Note: the PDK is modified. The flow below ran on IHP SG13G2 with a modified .lib file, in which the cells' delays, pin capacitances and power were randomly rescaled. The results are therefore not those of the original IHP SG13G2. The other PDK files (.lef, .gds, wire RC) are unchanged.

===== src/rtl/phased_pwm_pkg.sv =====
// Shared constants and the saturation helper for the phased PWM array.
package phased_pwm_pkg;

    localparam int unsigned DEF_CTR_W  = 11;
    localparam int unsigned DEF_PERIOD = 1250;

    function automatic int unsigned clamp_max(input int unsigned val, input int unsigned lim);
        return (val > lim) ? lim : val;
    endfunction

endpackage


===== src/rtl/pwm_phase_channel.sv =====
// One PWM channel: phase-shifted local count compared against duty, registered output.
module pwm_phase_channel
    import phased_pwm_pkg::*;
#(
    parameter int unsigned CTR_W  = DEF_CTR_W,
    parameter int unsigned PERIOD = DEF_PERIOD
) (
    input  logic             clk,
    input  logic             rst,
    input  logic             enable,
    input  logic [CTR_W-1:0] ctr,
    input  logic [CTR_W-1:0] duty,
    input  logic [CTR_W-1:0] phase,
    output logic             pwm_out
);

    logic [CTR_W-1:0] duty_eff;
    logic [CTR_W-1:0] phase_eff;
    logic [CTR_W:0]   local_cnt;
    logic             hit;

    // Duty clamped to PERIOD yields constant high since local_cnt never exceeds PERIOD-1.
    always_comb begin
        duty_eff  = CTR_W'(clamp_max(32'(duty), PERIOD));
        phase_eff = CTR_W'(clamp_max(32'(phase), PERIOD - 1));
        if (ctr >= phase_eff)
            local_cnt = {1'b0, ctr} - {1'b0, phase_eff};
        else
            local_cnt = {1'b0, ctr} + (CTR_W+1)'(PERIOD) - {1'b0, phase_eff};
        hit = local_cnt < {1'b0, duty_eff};
    end

    always_ff @(posedge clk) begin
        if (rst)
            pwm_out <= 1'b0;
        else
            pwm_out <= enable & hit;
    end

endmodule


===== src/rtl/phased_pwm_array.sv =====
// Multi-channel phase-offset PWM: shared period counter, double-buffered per-channel settings.
module phased_pwm_array
    import phased_pwm_pkg::*;
#(
    parameter int unsigned NUM_CH = 8,
    parameter int unsigned CTR_W  = DEF_CTR_W,
    parameter int unsigned PERIOD = DEF_PERIOD,
    parameter int unsigned CH_W   = (NUM_CH > 1) ? $clog2(NUM_CH) : 1
) (
    input  logic              clk,
    input  logic              rst,
    input  logic              enable,
    input  logic              cfg_valid,
    output logic              cfg_ready,
    input  logic [CH_W-1:0]   cfg_ch,
    input  logic [CTR_W-1:0]  cfg_duty,
    input  logic [CTR_W-1:0]  cfg_phase,
    input  logic              commit,
    output logic              commit_pending,
    output logic              period_start,
    output logic [NUM_CH-1:0] pwm_out
);

    logic [CTR_W-1:0] ctr;
    logic [CTR_W-1:0] stg_duty      [NUM_CH];
    logic [CTR_W-1:0] stg_phase     [NUM_CH];
    logic [CTR_W-1:0] stg_duty_nxt  [NUM_CH];
    logic [CTR_W-1:0] stg_phase_nxt [NUM_CH];
    logic [CTR_W-1:0] act_duty      [NUM_CH];
    logic [CTR_W-1:0] act_phase     [NUM_CH];
    logic             last;
    logic             wr_en;
    logic             xfer;

    assign cfg_ready = ~commit_pending;
    assign last      = (ctr == CTR_W'(PERIOD - 1));
    assign wr_en     = cfg_valid & cfg_ready & (32'(cfg_ch) < NUM_CH);

    // A commit arriving on the last count of a period is honoured at that same boundary;
    // active regs load from the post-write staging view so a same-cycle write is included.
    always_comb begin
        xfer = enable ? ((commit_pending | commit) & last) : commit_pending;
        for (int unsigned i = 0; i < NUM_CH; i++) begin
            stg_duty_nxt[i]  = stg_duty[i];
            stg_phase_nxt[i] = stg_phase[i];
            if (wr_en && (32'(cfg_ch) == i)) begin
                stg_duty_nxt[i]  = cfg_duty;
                stg_phase_nxt[i] = cfg_phase;
            end
        end
    end

    always_ff @(posedge clk) begin
        if (rst) begin
            ctr            <= '0;
            period_start   <= 1'b0;
            commit_pending <= 1'b0;
            for (int unsigned i = 0; i < NUM_CH; i++) begin
                stg_duty[i]  <= '0;
                stg_phase[i] <= '0;
                act_duty[i]  <= '0;
                act_phase[i] <= '0;
            end
        end else begin
            ctr            <= (!enable || last) ? '0 : ctr + CTR_W'(1);
            period_start   <= enable && (ctr == '0);
            commit_pending <= xfer ? 1'b0 : (commit_pending | commit);
            stg_duty       <= stg_duty_nxt;
            stg_phase      <= stg_phase_nxt;
            if (xfer) begin
                act_duty  <= stg_duty_nxt;
                act_phase <= stg_phase_nxt;
            end
        end
    end

    for (genvar g = 0; g < NUM_CH; g++) begin : g_ch
        pwm_phase_channel #(
            .CTR_W  (CTR_W),
            .PERIOD (PERIOD)
        ) u_ch (
            .clk     (clk),
            .rst     (rst),
            .enable  (enable),
            .ctr     (ctr),
            .duty    (act_duty[g]),
            .phase   (act_phase[g]),
            .pwm_out (pwm_out[g])
        );
    end

endmodule

===== config.mk =====
export PLATFORM = ihp-sg13g2
export DESIGN_NAME = phased_pwm_array
export DESIGN_NICKNAME = d
export VERILOG_FILES = /design/src/rtl/phased_pwm_pkg.sv /design/src/rtl/pwm_phase_channel.sv /design/src/rtl/phased_pwm_array.sv
export SDC_FILE = /design/constraint.sdc
export NUM_CORES = 1
export LEC_CHECK = 0
export BUFFER_PORTS_ARGS = -buffer_cell sg13g2_buf_2
export CAP_MARGIN = 20
export CORE_MARGIN = 25
export CORE_UTILIZATION = 50
export CTS_CLUSTER_DIAMETER = 120
export DETAILED_ROUTE_END_ITERATION = 10
export GPL_TIMING_DRIVEN = 0
export LIB_FILES = /design/modified/sg13g2_stdcell_typ_1p20V_25C.lib
export PLACE_DENSITY = 0.73
export SYNTH_ARGS = -nofsm -noshare
export SYNTH_HDL_FRONTEND = slang
export SYNTH_HIERARCHICAL = 1
export SYNTH_SLANG_ARGS = --single-unit

===== constraint.sdc =====
create_clock -name clk -period 4.3 [get_ports clk]
set_clock_uncertainty 0.15 [all_clocks]
set_input_delay 0.86 -clock clk [delete_from_list [all_inputs] [get_ports clk]]
set_output_delay 0.86 -clock clk [all_outputs]
set_load 0.03 [all_outputs]

===== ihp-sg13g2_excerpts/config.mk =====
# Excerpt of ihp-sg13g2/config.mk
# The design's config.mk overrides what is set with ?=.
export DONT_USE_CELLS += \
sg13g2_lgcp_1 \
sg13g2_sighold \
sg13g2_slgcp_1 \
sg13g2_dfrbp_2
export MIN_ROUTING_LAYER    ?= Metal2
export MAX_ROUTING_LAYER    ?= Metal5

===== ihp-sg13g2_excerpts/tech.lef =====
# Excerpt of ihp-sg13g2/lef/sg13g2_tech.lef
LAYER Metal1
  TYPE ROUTING ;
  DIRECTION HORIZONTAL ;
  PITCH 0.42 ;
  WIDTH 0.16 ;
END Metal1
LAYER Metal2
  TYPE ROUTING ;
  DIRECTION VERTICAL ;
  PITCH 0.48 ;
  WIDTH 0.20 ;
END Metal2
LAYER Metal3
  TYPE ROUTING ;
  DIRECTION HORIZONTAL ;
  PITCH 0.42 ;
  WIDTH 0.20 ;
END Metal3
LAYER Metal4
  TYPE ROUTING ;
  DIRECTION VERTICAL ;
  PITCH 0.48 ;
  WIDTH 0.20 ;
END Metal4
LAYER Metal5
  TYPE ROUTING ;
  DIRECTION HORIZONTAL ;
  PITCH 0.42 ;
  WIDTH 0.20 ;
END Metal5
# Excerpt of ihp-sg13g2/lef/sg13g2_stdcell.lef
SITE CoreSite
  CLASS CORE ;
  SIZE 0.48 BY 3.78 ;
END CoreSite

===== ihp-sg13g2_excerpts/setRC.tcl =====
# Excerpt of ihp-sg13g2/setRC.tcl
# kohm/um and pF/um, for estimates until the routed wires are extracted.
set_layer_rc -layer Metal2 -resistance 2.53519E-03 -capacitance 1.69121E-04
set_layer_rc -layer Metal3 -resistance 1.54329E-03 -capacitance 1.82832E-04
set_layer_rc -layer Metal4 -resistance 6.31424E-04 -capacitance 1.66454E-04
set_layer_rc -layer Metal5 -resistance 6.84051E-04 -capacitance 8.57431E-05
set_wire_rc -signal -resistance 2.07259E-03 -capacitance 1.73072E-04
set_wire_rc -clock -resistance 2.48603E-03 -capacitance 1.44812E-04

===== ihp-sg13g2_excerpts/modified/cells.lib =====
/* modified .lib (not the original values) */
/* An excerpt, not the whole library; the values are the modified ones that the flow read. It holds,
   for a selection of cell families, the type with the most total area after synthesis. It also
   covers part of the worst setup path after layout. Some of that path's arcs have their delay
   table, with only the index points near the path's slews and loads. Of an arc's conditions, only
   those that set its delay on the path are kept. The other tables are samples, cut to their first
   index points. Other cells, attributes and tables are omitted. */
/* /design/modified/sg13g2_stdcell_typ_1p20V_25C.lib (modified) */
library (sg13g2_stdcell_typ_1p20V_25C) {
  delay_model : table_lookup;
  capacitive_load_unit (1,pf);
  leakage_power_unit : "1pW";
  time_unit : "1ns";
  voltage_unit : "1V";
  nom_voltage : 1.2;
  power_lut_template (POWER_7x7ds1) {
    variable_1 : input_transition_time;
    variable_2 : total_output_net_capacitance;
  }
  lu_table_template (TIMING_DELAY_7x7ds1) {
    variable_1 : input_net_transition;
    variable_2 : total_output_net_capacitance;
  }
  power_lut_template (passive_POWER_7x1ds1) {
    variable_1 : input_transition_time;
  }
  cell (sg13g2_a221oi_1) {
    area : 14.5152;
    cell_leakage_power : 315.712;
    pin (Y) {
      direction : "output";
      function : "!((A1*A2)+(B1*B2)+C1)";
      timing () {
        related_pin : "A2";
        timing_sense : negative_unate;
        timing_type : combinational;
        when : "(A1 * !B1 * !B2 * !C1)";
        cell_fall (TIMING_DELAY_7x7ds1) {
          index_1 ("0.0186, 0.0966");
          index_2 ("0.001, 0.0234, 0.039");
          values ( \
            "0.0402979, 0.11338, 0.161216", \
            "0.0645272, 0.140643, 0.188661" \
          );
        }
      }
      internal_power () {
        related_pin : "C1";
        rise_power (POWER_7x7ds1) {
          index_1 ("0.0186, 0.0966");
          index_2 ("0.001, 0.0234, 0.039");
          values ( \
            "0.00288349, 0.00312526, 0.00312606", \
            "0.00277263, 0.00294035, 0.00296711" \
          );
        }
      }
    }
    pin (A1) {
      direction : "input";
      capacitance : 0.0033522;
    }
    pin (A2) {
      direction : "input";
      capacitance : 0.00339279;
    }
    pin (B1) {
      direction : "input";
      capacitance : 0.00330472;
    }
    pin (B2) {
      direction : "input";
      capacitance : 0.00341327;
    }
    pin (C1) {
      direction : "input";
      capacitance : 0.00322717;
    }
  }
  cell (sg13g2_and2_1) {
    area : 9.072;
    cell_leakage_power : 177.517;
    pin (X) {
      direction : "output";
      function : "(A*B)";
    }
    pin (A) {
      direction : "input";
      capacitance : 0.00289852;
    }
    pin (B) {
      direction : "input";
      capacitance : 0.00289118;
    }
  }
  cell (sg13g2_and4_1) {
    area : 14.5152;
    pin (X) {
      direction : "output";
      function : "(A*B*C*D)";
      timing () {
        related_pin : "D";
        timing_sense : positive_unate;
        timing_type : combinational;
        cell_rise (TIMING_DELAY_7x7ds1) {
          index_1 ("0.0966, 0.174, 0.3294");
          index_2 ("0.001, 0.0234, 0.039");
          values ( \
            "0.187733, 0.28095, 0.331798", \
            "0.210725, 0.305113, 0.355948", \
            "0.246072, 0.343496, 0.395224" \
          );
        }
      }
    }
    pin (A) {
      direction : "input";
      capacitance : 0.00270154;
    }
    pin (B) {
      direction : "input";
      capacitance : 0.0028452;
    }
    pin (C) {
      direction : "input";
      capacitance : 0.00283996;
    }
    pin (D) {
      direction : "input";
      capacitance : 0.00284903;
    }
  }
  cell (sg13g2_buf_4) {
    area : 14.5152;
    cell_leakage_power : 398.078;
    pin (X) {
      direction : "output";
      function : "A";
      timing () {
        related_pin : "A";
        timing_sense : positive_unate;
        timing_type : combinational;
        cell_rise (TIMING_DELAY_7x7ds1) {
          index_1 ("0.0186, 0.0966, 0.174, 0.3294");
          index_2 ("0.001, 0.0936");
          values ( \
            "0.0481866, 0.099601", \
            "0.0765422, 0.128761", \
            "0.0966069, 0.150507", \
            "0.126491, 0.18404" \
          );
        }
      }
    }
    pin (A) {
      direction : "input";
      capacitance : 0.00514599;
    }
  }
  cell (sg13g2_dfrbpq_1) {
    area : 48.9888;
    cell_leakage_power : 719.828;
    pin (Q) {
      direction : "output";
      function : "IQ";
      timing () {
        related_pin : "CLK";
        timing_sense : non_unate;
        timing_type : rising_edge;
        cell_rise (TIMING_DELAY_7x7ds1) {
          index_1 ("0.0186, 0.0966");
          index_2 ("0.001, 0.0234, 0.039");
          values ( \
            "0.137555, 0.194969, 0.233087", \
            "0.170617, 0.228538, 0.266758" \
          );
        }
      }
    }
    pin (CLK) {
      direction : "input";
      capacitance : 0.00382216;
      internal_power () {
        rise_power (passive_POWER_7x1ds1) {
          index_1 ("0.0186, 0.0966");
          values ( \
            "0.00972118, 0.00938124" \
          );
        }
      }
    }
    pin (D) {
      direction : "input";
      capacitance : 0.00195908;
    }
    pin (RESET_B) {
      direction : "input";
      capacitance : 0.00701959;
    }
    ff (IQ,IQN) {
      clear : "RESET_B'";
      clocked_on : "CLK";
      next_state : "D";
    }
  }
  cell (sg13g2_inv_1) {
    area : 5.4432;
    cell_leakage_power : 119.706;
    pin (Y) {
      direction : "output";
      function : "!(A)";
      timing () {
        related_pin : "A";
        timing_sense : negative_unate;
        timing_type : combinational;
        cell_fall (TIMING_DELAY_7x7ds1) {
          index_1 ("0.0966, 0.174");
          index_2 ("0.001, 0.0234, 0.039");
          values ( \
            "0.0380968, 0.113136, 0.149263", \
            "0.0483905, 0.145819, 0.188325" \
          );
        }
      }
    }
    pin (A) {
      direction : "input";
      capacitance : 0.00312552;
    }
  }
  cell (sg13g2_mux2_1) {
    area : 18.144;
    cell_leakage_power : 527.165;
    pin (X) {
      direction : "output";
      function : "(!S*A0)+(S*A1)";
      timing () {
        related_pin : "A0";
        timing_sense : positive_unate;
        timing_type : combinational;
        cell_rise (TIMING_DELAY_7x7ds1) {
          index_1 ("0.0186, 0.0966");
          index_2 ("0.001, 0.0234, 0.039");
          values ( \
            "0.0567666, 0.107509, 0.139404", \
            "0.0822841, 0.133266, 0.16523" \
          );
        }
      }
    }
    pin (A0) {
      direction : "input";
      capacitance : 0.00314202;
    }
    pin (A1) {
      direction : "input";
      capacitance : 0.00325961;
    }
    pin (S) {
      direction : "input";
      capacitance : 0.00570685;
    }
  }
  cell (sg13g2_nand2_1) {
    area : 7.2576;
    cell_leakage_power : 163.304;
    pin (Y) {
      direction : "output";
      function : "!(A*B)";
    }
    pin (A) {
      direction : "input";
      capacitance : 0.00294365;
    }
    pin (B) {
      direction : "input";
      capacitance : 0.00303768;
    }
  }
  cell (sg13g2_nand3_1) {
    area : 9.072;
    pin (Y) {
      direction : "output";
      function : "!(A*B*C)";
      timing () {
        related_pin : "A";
        timing_sense : negative_unate;
        timing_type : combinational;
        cell_fall (TIMING_DELAY_7x7ds1) {
          index_1 ("0.0186, 0.0966, 0.174");
          index_2 ("0.001, 0.0234");
          values ( \
            "0.0338258, 0.138787", \
            "0.0534539, 0.167152", \
            "0.0659376, 0.194293" \
          );
        }
      }
    }
    pin (A) {
      direction : "input";
      capacitance : 0.00293737;
    }
    pin (B) {
      direction : "input";
      capacitance : 0.00306968;
    }
    pin (C) {
      direction : "input";
      capacitance : 0.00303875;
    }
  }
  cell (sg13g2_nor2_1) {
    area : 7.2576;
    cell_leakage_power : 112.776;
    pin (Y) {
      direction : "output";
      function : "!(A+B)";
      internal_power () {
        related_pin : "B";
        rise_power (POWER_7x7ds1) {
          index_1 ("0.0186, 0.0966, 0.174");
          index_2 ("0.001, 0.0234");
          values ( \
            "0.00161027, 0.00191146", \
            "0.00155014, 0.00172886", \
            "0.00166122, 0.00171292" \
          );
        }
      }
    }
    pin (A) {
      direction : "input";
      capacitance : 0.00349678;
    }
    pin (B) {
      direction : "input";
      capacitance : 0.00335692;
    }
  }
  cell (sg13g2_nor3_1) {
    area : 9.072;
    pin (Y) {
      direction : "output";
      function : "!(A+B+C)";
      timing () {
        related_pin : "A";
        timing_sense : negative_unate;
        timing_type : combinational;
        cell_rise (TIMING_DELAY_7x7ds1) {
          index_1 ("0.0966, 0.174");
          index_2 ("0.001, 0.0234, 0.039");
          values ( \
            "0.127925, 0.37873, 0.54994", \
            "0.147339, 0.405854, 0.577331" \
          );
        }
      }
    }
    pin (A) {
      direction : "input";
      capacitance : 0.00346263;
    }
    pin (B) {
      direction : "input";
      capacitance : 0.0034756;
    }
    pin (C) {
      direction : "input";
      capacitance : 0.00333357;
    }
  }
  cell (sg13g2_o21ai_1) {
    area : 9.072;
    cell_leakage_power : 219.087;
    pin (Y) {
      direction : "output";
      function : "!((A1+A2)*B1)";
      timing () {
        related_pin : "A2";
        timing_sense : negative_unate;
        timing_type : combinational;
        cell_rise (TIMING_DELAY_7x7ds1) {
          index_1 ("0.0186, 0.0966, 0.174");
          index_2 ("0.001, 0.0234");
          values ( \
            "0.0538051, 0.199055", \
            "0.0808656, 0.231833", \
            "0.0998586, 0.263851" \
          );
        }
      }
    }
    pin (A1) {
      direction : "input";
      capacitance : 0.00313554;
    }
    pin (A2) {
      direction : "input";
      capacitance : 0.00310676;
    }
    pin (B1) {
      direction : "input";
      capacitance : 0.00298496;
    }
  }
  cell (sg13g2_or2_1) {
    area : 9.072;
    cell_leakage_power : 255.067;
    pin (X) {
      direction : "output";
      function : "(A+B)";
    }
    pin (A) {
      direction : "input";
      capacitance : 0.00254281;
    }
    pin (B) {
      direction : "input";
      capacitance : 0.00236603;
    }
  }
  cell (sg13g2_or3_1) {
    area : 12.7008;
    pin (X) {
      direction : "output";
      function : "(A+B+C)";
      timing () {
        related_pin : "C";
        timing_sense : positive_unate;
        timing_type : combinational;
        cell_rise (TIMING_DELAY_7x7ds1) {
          index_1 ("0.0966, 0.174");
          index_2 ("0.001, 0.0234");
          values ( \
            "0.0657795, 0.113364", \
            "0.0819482, 0.130374" \
          );
        }
      }
    }
    pin (A) {
      direction : "input";
      capacitance : 0.00267206;
    }
    pin (B) {
      direction : "input";
      capacitance : 0.00260346;
    }
    pin (C) {
      direction : "input";
      capacitance : 0.00247517;
    }
  }
  cell (sg13g2_tiehi) {
    area : 7.2576;
    cell_leakage_power : 123.1;
    pin (L_HI) {
      direction : "output";
      function : "1";
    }
  }
  cell (sg13g2_xnor2_1) {
    area : 14.5152;
    cell_leakage_power : 348.633;
    pin (Y) {
      direction : "output";
      function : "!(A^B)";
      timing () {
        related_pin : "A";
        timing_sense : non_unate;
        timing_type : combinational;
        cell_fall (TIMING_DELAY_7x7ds1) {
          index_1 ("0.0186, 0.0966");
          index_2 ("0.001, 0.0234");
          values ( \
            "0.0503824, 0.149453", \
            "0.0802428, 0.187754" \
          );
        }
      }
    }
    pin (A) {
      direction : "input";
      capacitance : 0.00702724;
    }
    pin (B) {
      direction : "input";
      capacitance : 0.00636039;
    }
  }
}

The following results are with the modified .lib, not the original.
* Word-level counts from Yosys, hierarchy flattened
Cells that the tools add are included.
** Operators by class
- Mux-type cells :: 41
- $lt $le $gt $ge :: 32
- Equal/unequal tests :: 8
- $add $sub $neg :: 18
- Reduce and logical (&&, ||, !) cells :: 15
- Bitwise operators :: 12
** Operator list (count)
- 11-bit two-way mux :: 32
- 11-bit > comparator (second input constant) :: 16
- 12-bit by 11-bit < comparator with 1-bit output :: 8
- 12-bit two-way mux :: 8
- 11-bit by 11-bit subtractor with 12-bit output :: 8
- 12-bit by 11-bit subtractor with 12-bit output :: 8
- 11-bit greater-or-equal comparator :: 8
- 11-bit by 11-bit adder with 12-bit output (second input constant) :: 1
- 3-bit equality test (second input constant) :: 4
- 11-bit by 1-bit adder with 11-bit output (second input constant) :: 1
- 11-bit equality test (second input constant) :: 1
- 11-bit zero test :: 1
- 1-bit AND :: 10
- 1-bit logical AND :: 9
- 3-bit by 2-bit equality test with 1-bit output (second input constant) :: 2
- 2-bit OR reduction :: 2
- 3-bit by 1-bit equality test with 1-bit output (second input constant) :: 1
- 3-bit zero test :: 1
- 1-bit zero test :: 1
- 1-bit logical OR :: 1
- 1-bit two-way mux :: 1
- 1-bit inverter :: 1
- 1-bit OR :: 1
** Word-level totals
- Word-level logic and storage cells :: 169
- Output and inout port bits :: 11
- Register bits after elaboration :: 373
- Input bits :: 30

* Logic depth before layout (Yosys ltp)
- Depth after elaboration :: 6
- Gate-level depth with buffers :: 20
- Gate-level depth less buffers :: 14

* Modules after synthesis
The synthesis kept the hierarchy.
** By module, submodules not included
- pwm_phase_channel :: cells each 379, times used 8, area an instance 3944.1 um^2, sequential area each 49.0 um^2
- phased_pwm_array :: cells each 1596, times used 1, area an instance 30390.0 um^2, sequential area each 17880.9 um^2

* Least setup slack after synthesis
Ideal clock, no wire load.
- Kind :: reg2reg
- From :: register ctr[1]
- To :: register g_ch[0].u_ch.pwm_out
- Buffers on the path :: 1
- Stages on the path, launching flop included :: 16
- Period minus slack after synthesis :: 2786 ps
- Data arrival time :: 2534 ps
- Path slack :: 1514 ps
- Required time :: 4048 ps
- Setup time :: 102 ps
- Cell sequence :: dfrbpq_1 -> nor2_1 -> and4_1 -> or4_2 -> a221oi_1 -> nor2_2 -> mux2_1 -> nand3_1 -> or3_1 -> buf_4 -> a221oi_1 -> and3_2 -> nand4_1 -> a21oi_1 -> o21ai_1 -> nand2_1
** On the way
- Word-level cells in the longest chain between the ends :: 5
- Elaborated cells between the ends (all ways) :: 7
- Classes of those cells :: add/sub (3); order compare (2); mux (1); bitwise (1)
** RTL lines
- from (decl) :: line phased_pwm_array.sv:24 : logic [CTR_W-1:0] ctr;
- from (signal assigned) :: line phased_pwm_array.sv:65 : ctr <= (!enable || last) ? '0 : ctr + CTR_W'(1);
- 11-bit by 11-bit adder with 12-bit output :: line pwm_phase_channel.sv:29 : local_cnt = {1'b0, ctr} + (CTR_W+1)'(PERIOD) - {1'b0, phase_eff};
- 12-bit by 11-bit subtractor with 12-bit output :: line pwm_phase_channel.sv:29
- 12-bit two-way mux (*) :: line pwm_phase_channel.sv:26 : if (ctr >= phase_eff)
- 12-bit by 11-bit < comparator with 1-bit output (*) :: line pwm_phase_channel.sv:30 : hit = local_cnt < {1'b0, duty_eff};
- 1-bit AND (*) :: line pwm_phase_channel.sv:37 : pwm_out <= enable & hit;
- to (signal assigned) :: line pwm_phase_channel.sv:37
- to (decl) :: line pwm_phase_channel.sv:14 : output logic pwm_out
Mark *: on every way between the ends. The rest lies on a longest branch, timed or not.
A chain may end at the register's enable or synchronous reset.

* Worst setup path after layout
- From :: register ctr[6]
- To :: register g_ch[0].u_ch.pwm_out
The elaborated chain is that of the path after synthesis.

* The excerpt's cells in the synthesized netlist
** Cells by type
- dfrbpq_1 :: count 373, area 18272.8 um^2
- a221oi_1 :: count 473, area 6865.7 um^2
- nor2_1 :: count 421, area 3055.4 um^2
- o21ai_1 :: count 328, area 2975.6 um^2
- and2_1 :: count 260, area 2358.7 um^2
- xnor2_1 :: count 156, area 2264.4 um^2
- nand2_1 :: count 263, area 1908.7 um^2
- inv_1 :: count 298, area 1622.1 um^2
- buf_4 :: count 105, area 1524.1 um^2
- nand3_1 :: count 166, area 1506.0 um^2
- mux2_1 :: count 64, area 1161.2 um^2
- nor3_1 :: count 89, area 807.4 um^2
- or2_1 :: count 88, area 798.3 um^2
- and4_1 :: count 42, area 609.6 um^2
- or3_1 :: count 24, area 304.8 um^2
- tiehi :: count 9, area 65.3 um^2
- other types (24) :: count 1469, area 15842.7 um^2
- all cells :: count 4628, area 61943.0 um^2

* Cell delays on the worst setup path of the routed design
Extracted parasitics: loads include the wires, and delays are computed at the effective capacitance, not at the whole load.
** Start of the path
- Kind :: reg2reg
- Launch clock arrival :: 0.2050 ns
** Arc by arc
- dfrbpq_1 :: arc CLK to Q, transitions rise to rise, wire delay to the input 0.0000 ns, input transition 0.0184 ns, fanout 1, output load 0.0060 pF, arc delay 0.1503 ns, output arrival 0.3553 ns
- buf_1 :: arc A to X, transitions rise to rise, wire delay to the input 0.0001 ns, input transition 0.0309 ns, fanout 7, output load 0.1280 pF, arc delay 0.2706 ns, output arrival 0.6260 ns
- buf_1 :: arc A to X, transitions rise to rise, wire delay to the input 0.0027 ns, input transition 0.3559 ns, fanout 8, output load 0.1138 pF, arc delay 0.3060 ns, output arrival 0.9346 ns
- buf_1 :: arc A to X, transitions rise to rise, wire delay to the input 0.0005 ns, input transition 0.3168 ns, fanout 8, output load 0.0855 pF, arc delay 0.2522 ns, output arrival 1.1874 ns
- buf_4 :: arc A to X, transitions rise to rise, wire delay to the input 0.0017 ns, input transition 0.2390 ns, fanout 3, output load 0.0158 pF, arc delay 0.1179 ns, output arrival 1.3070 ns
- buf_1 :: arc A to X, transitions rise to rise, wire delay to the input 0.0002 ns, input transition 0.0289 ns, fanout 8, output load 0.0383 pF, arc delay 0.1094 ns, output arrival 1.4165 ns
- inv_1 :: arc A to Y, transitions rise to fall, wire delay to the input 0.0006 ns, input transition 0.1096 ns, fanout 4, output load 0.0214 pF, arc delay 0.1116 ns, output arrival 1.5287 ns
- nand4_1 :: arc B to Y, transitions fall to rise, wire delay to the input 0.0001 ns, input transition 0.0903 ns, fanout 1, output load 0.0036 pF, arc delay 0.0513 ns, output arrival 1.5802 ns
- nand3_1 :: arc A to Y, transitions rise to fall, wire delay to the input 0.0000 ns, input transition 0.0384 ns, fanout 2, output load 0.0076 pF, arc delay 0.0704 ns, output arrival 1.6506 ns
- o21ai_1 :: arc A1 to Y, transitions fall to rise, wire delay to the input 0.0000 ns, input transition 0.0661 ns, fanout 3, output load 0.0144 pF, arc delay 0.1650 ns, output arrival 1.8156 ns
- nand3_1 :: arc C to Y, transitions rise to fall, wire delay to the input 0.0003 ns, input transition 0.1583 ns, fanout 3, output load 0.0146 pF, arc delay 0.1433 ns, output arrival 1.9592 ns
- o21ai_1 :: arc A2 to Y, transitions fall to rise, wire delay to the input 0.0002 ns, input transition 0.1186 ns, fanout 1, output load 0.0059 pF, arc delay 0.1198 ns, output arrival 2.0792 ns
- buf_4 :: arc A to X, transitions rise to rise, wire delay to the input 0.0000 ns, input transition 0.0956 ns, fanout 2, output load 0.0169 pF, arc delay 0.0851 ns, output arrival 2.1643 ns
- buf_1 :: arc A to X, transitions rise to rise, wire delay to the input 0.0001 ns, input transition 0.0247 ns, fanout 8, output load 0.0653 pF, arc delay 0.1592 ns, output arrival 2.3236 ns
- and4_1 :: arc D to X, transitions rise to rise, wire delay to the input 0.0009 ns, input transition 0.1832 ns, fanout 4, output load 0.0198 pF, arc delay 0.2922 ns, output arrival 2.6167 ns
- or3_1 :: arc C to X, transitions rise to rise, wire delay to the input 0.0002 ns, input transition 0.1182 ns, fanout 1, output load 0.0070 pF, arc delay 0.0832 ns, output arrival 2.7001 ns
- buf_4 :: arc A to X, transitions rise to rise, wire delay to the input 0.0001 ns, input transition 0.0289 ns, fanout 4, output load 0.0206 pF, arc delay 0.0628 ns, output arrival 2.7630 ns
- xnor2_1 :: arc A to Y, transitions rise to fall, wire delay to the input 0.0001 ns, input transition 0.0251 ns, fanout 1, output load 0.0035 pF, arc delay 0.0640 ns, output arrival 2.8271 ns
- o21ai_1 :: arc A2 to Y, transitions fall to rise, wire delay to the input 0.0000 ns, input transition 0.0610 ns, fanout 1, output load 0.0039 pF, arc delay 0.0880 ns, output arrival 2.9151 ns
- a221oi_1 :: arc A2 to Y, transitions rise to fall, wire delay to the input 0.0000 ns, input transition 0.0759 ns, fanout 2, output load 0.0187 pF, arc delay 0.1173 ns, output arrival 3.0324 ns
- nor3_1 :: arc A to Y, transitions fall to rise, wire delay to the input 0.0004 ns, input transition 0.1099 ns, fanout 1, output load 0.0084 pF, arc delay 0.2140 ns, output arrival 3.2469 ns
- nand4_1 :: arc D to Y, transitions rise to fall, wire delay to the input 0.0001 ns, input transition 0.1758 ns, fanout 1, output load 0.0038 pF, arc delay 0.1160 ns, output arrival 3.3630 ns
- nand2_1 :: arc A to Y, transitions fall to rise, wire delay to the input 0.0000 ns, input transition 0.0737 ns, fanout 1, output load 0.0024 pF, arc delay 0.0328 ns, output arrival 3.3958 ns
** At the end point
- Data arrival time :: 3.3958 ns
- Required time :: 4.2555 ns
- Path slack :: 0.8597 ns

The following results are with the modified .lib, not the original.
==> qor.txt <==
TIMING
----------------------------------------------------------------------------------
Maximum clock frequency .............................................    290.7 MHz
Setup_tns ...........................................................         0 ns
Final slew viol count ...............................................            0
Slew at the pin with the worst max-slew slack .......................    0.5023 ns
Normalized max-slew margin ..........................................       79.97%
Final period utilization ............................................       80.01%
Worst slack on hold paths ...........................................    0.1088 ns
Final hold violations ...............................................            0
Pins over their fanout limit ........................................            0
Final setup fails ...................................................            0
Shortest clock period the worst path allows after layout ............     3.440 ns
RSZ-0062 raised after global routing ................................        false

CRITICAL PATH
----------------------------------------------------------------------------------
Cells on worst reg2reg path .........................................           22
Cells along the critical path ....................................... buf_1, buf_1, buf_1, buf_4, buf_1, inv_1, nand4_1, nand3_1, o21ai_1, nand3_1, o21ai_1, buf_4, buf_1, and4_1, or3_1, buf_4, xnor2_1, o21ai_1, a221oi_1, nor3_1, nand4_1, nand2_1
Cell family with the largest share of critical-path delay ........... buffers and inverters
Required time of the critical path ..................................      4.26 ns
Slowest stage cell on the critical path ............................. sg13g2_buf_1
Critical Path Start Type ............................................    flip-flop
Beginning of the worst register-to-register path .................... ctr[6]$_SDFF_PP0_
CP Class ............................................................ flip-flop to flip-flop
Maximum net fanout on the critical path .............................            8
Buffer and inverter count on the worst path .........................            9
CP arrival ..........................................................      3.40 ns
Register-to-Register Setup Slack ....................................      0.86 ns
CP endpoint kind ....................................................    flip-flop
Destination of the worst register-to-register timing path ........... g_ch[0].u_ch/pwm_out$_SDFF_PP0_
Most used cell along the critical path .............................. sg13g2_buf_1
Slowest Stage Delay on Critical Path ................................      0.31 ns

DRT
----------------------------------------------------------------------------------
Remaining number of nets flagged by the antenna check after routing .            0
DR vias .............................................................        39018
Number of DRC violations after detailed routing .....................            0
Iteration count of the initial detailed-routing pass ................            5
Routed wire length ..................................................     173.9 mm
Via density .........................................................        7.146
DRT iter0 DRCs ......................................................         3696
Detailed-route wire length per cell .................................     31.85 µm

CTS
----------------------------------------------------------------------------------
Number of setup buffers added after CTS .............................            0
Root buf cell ....................................................... sg13g2_buf_16
Buffer levels on the longest clock path .............................            3
Number of levels in the clock H-tree ................................            3
Clock tree from TritonCTS ...........................................        built
Clock-pin transition on the worst setup and hold timing paths .......      0.02 ns
Hold-fix buffers at CTS .............................................            0
Number of gates resized after cts ...................................            0
Total clock buffers created by CTS ..................................           58
Worst skew pair latency .............................................      0.21 ns
Number of clock sinks seen by CTS ...................................          373

FINAL LAYOUT
----------------------------------------------------------------------------------
Synthesis-to-layout area growth .....................................       13.95%
Number of nets in the layout ........................................         5480
Commonest non-fill, non-tap cell in the layout ...................... sg13g2_buf_1
Fraction of final layout cells sized beyond drive strength 1 ........       7.675%
Highest-count cells in the layout ignoring fill and taps ............ sg13g2_buf_1 (565), sg13g2_a221oi_1 (473), sg13g2_nor2_1 (421)

GLOBAL ROUTE
----------------------------------------------------------------------------------
Initial antenna violation count .....................................            1
Wire length of the first global-routing pass ........................     260.2 mm
Number of global-route vias before repair ...........................        36614
Leftover overflow at the end of global routing ......................            0
All-layer global routing usage ......................................       13.63%
Maximum number of pins on one net before global-route repair ........            9

WORST HOLD PATH
----------------------------------------------------------------------------------
Cell depth of the worst hold path ...................................            2
Start point of the worst hold path .................................. act_phase[79]$_SDFFE_PP0P_
Hold path endpoint .................................................. act_phase[79]$_SDFFE_PP0P_
Hold crit path type ................................................. flip-flop to flip-flop

SYNTH
----------------------------------------------------------------------------------
Share of Yosys cell area claimed by the top area cell type ..........       29.50%
Yosys synthesis warning count .......................................           11
Commonest register cell after synthesis ............................. sg13g2_dfrbpq_1
Synthesis-stage register bit count ..................................          373
Leading area contributor after synthesis ............................ sg13g2_dfrbpq_1
Post-synthesis area per instance ....................................    13.39 µm²
Post-synthesis sequential area ratio ................................       29.50%
Synth area leaders .................................................. sg13g2_dfrbpq_1 (29%), sg13g2_a221oi_1 (11%), sg13g2_nor2_1 (4.9%)
Number of different library cells in the post-synthesis netlist .....           40
Synthesized cell area ...............................................    61950 µm²
Mapped Cells ........................................................         4628

OUTCOME
----------------------------------------------------------------------------------
Result of the run ...................................................    completed

PLACEMENT
----------------------------------------------------------------------------------
Buffers on Ports ....................................................           40
Detailed placer's ending HPWL .......................................     141.7 mm
Routability congestion estimate from global placement ...............       0.5559

FLOORPLAN
----------------------------------------------------------------------------------
Die area ............................................................   161600 µm²
Number of tapcells ..................................................            0
Std cell rows .......................................................           92
Horizontal extent of the die ........................................       402 µm
Floorplan Core Area .................................................   122200 µm²
Effective utilization at floorplan ..................................       50.70%
I/O pin total .......................................................           41
Height of the chip ..................................................       402 µm

POWER AND IR DROP
----------------------------------------------------------------------------------
VDD IR-drop max .....................................................      9830 µV
Pwr per Cell Area ................................................... 142.3 nW/µm²
Static Leak .........................................................      7064 nW
Post-layout total power .............................................     10.05 mW

RUN
----------------------------------------------------------------------------------
Max-cap violation count .............................................            0

registers in the layout (all words and copies together) (netlist names):
signal and cells:
g_ch.u_ch/pwm_out 8, ctr 11, act_phase 88, act_duty 88, commit_pending 1, period_start 1
stg_duty 88, stg_phase 88
worst reg2reg max path: cells and delay by family (launching register included):
kind            cells  stage delay, ns
compound gates      4            0.49
xor+xnor            1            0.06
buf+inv             9            1.48
flops               1            0.15
simple gates        8            0.99
power breakdown:
group	switching [mW]	internal, mW	total, mW
logic	1.50	0.797	2.30
clock network	1.44	1.87	3.31
registers	0.126	4.31	4.44
worst max-delay path by stage:
stage | cells past startpoint | slack [ns] | startpoint | end
after global placement | 15 | 0.44 | ctr[1]$_SDFF_PP0_ | g_ch[2].u_ch/pwm_out$_SDFF_PP0_
after detailed placement | 22 | 0.97 | ctr[6]$_SDFF_PP0_ | g_ch[0].u_ch/pwm_out$_SDFF_PP0_
after floorplan | 15 | 1.51 | ctr[1]$_SDFF_PP0_ | g_ch[0].u_ch/pwm_out$_SDFF_PP0_
final | 22 | 0.86 | ctr[6]$_SDFF_PP0_ | g_ch[0].u_ch/pwm_out$_SDFF_PP0_
after CTS | 22 | 0.96 | ctr[6]$_SDFF_PP0_ | g_ch[0].u_ch/pwm_out$_SDFF_PP0_
after global routing | 22 | 0.73 | ctr[6]$_SDFF_PP0_ | g_ch[0].u_ch/pwm_out$_SDFF_PP0_
through the flow:
stage	std cells	utilization, %	setup slack, ns	area, µm²
after floorplan	4992	-	1.514	64590
after global placement	5032	53.16	0.4385	64960
after detailed placement	5390	55.29	0.9713	67560
after CTS	5459	57.77	0.9635	70590
after global routing	5459	57.77	0.7252	70590
final	5460	57.78	0.8597	70590
metal layers:
metal   global-route usage, %  routed length (µm)  vias to the layer above
Metal1                      -                   -                    18618
Metal2                  31.41               77130                    18210
Metal3                  22.63               80200                     2112
Metal4                  1.387               16090                       78
Metal5                      0                 472                        -
synthesized netlist by cell type (41+ instances only):
cell type          n
sg13g2_nand2b_1   86
sg13g2_o21ai_1   328
sg13g2_dfrbpq_1  373
sg13g2_nor3_1     89
sg13g2_nand4_1   157
sg13g2_and2_1    260
sg13g2_xnor2_1   156
sg13g2_or4_1      41
sg13g2_nor2b_1    90
sg13g2_nand2_1   263
sg13g2_and4_1     42
sg13g2_nor2_1    421
sg13g2_a22oi_1   256
sg13g2_a21o_1     73
sg13g2_a21oi_1   217
sg13g2_or2_1      88
sg13g2_mux2_1     64
sg13g2_buf_1     207
sg13g2_nor4_1     49
sg13g2_inv_1     298
sg13g2_a221oi_1  473
sg13g2_nand3_1   166
sg13g2_buf_2      66
sg13g2_buf_4     105
kinds of logic after synthesis:
family / share of synthesized area (%)
AND/OR/NAND/NOR: 28.55
AO/OA/AOI/OAI: 25.42
buffers and inverters: 10.01
flip-flops: 29.50
XOR/XNOR: 4.546
multiplexers: 1.875
other: 0.1054
layout make-up:
| type | instances | area, µm² |
|---|---|---|
| Antenna cell | 1 | 5.443 |
| Multi-Input combinational cell | 3538 | 37420 |
| Sequential cell | 373 | 18270 |
| Clock buffer | 66 | 2994 |
| Tie cell | 373 | 2707 |
| Buffer | 410 | 4576 |
| Timing Repair Buffer | 398 | 2961 |
| Inverter | 298 | 1622 |
| Fill cell | 6908 | 51590 |
| Clock inverter | 3 | 39.92 |
Power figures use the tool's default switching activity.
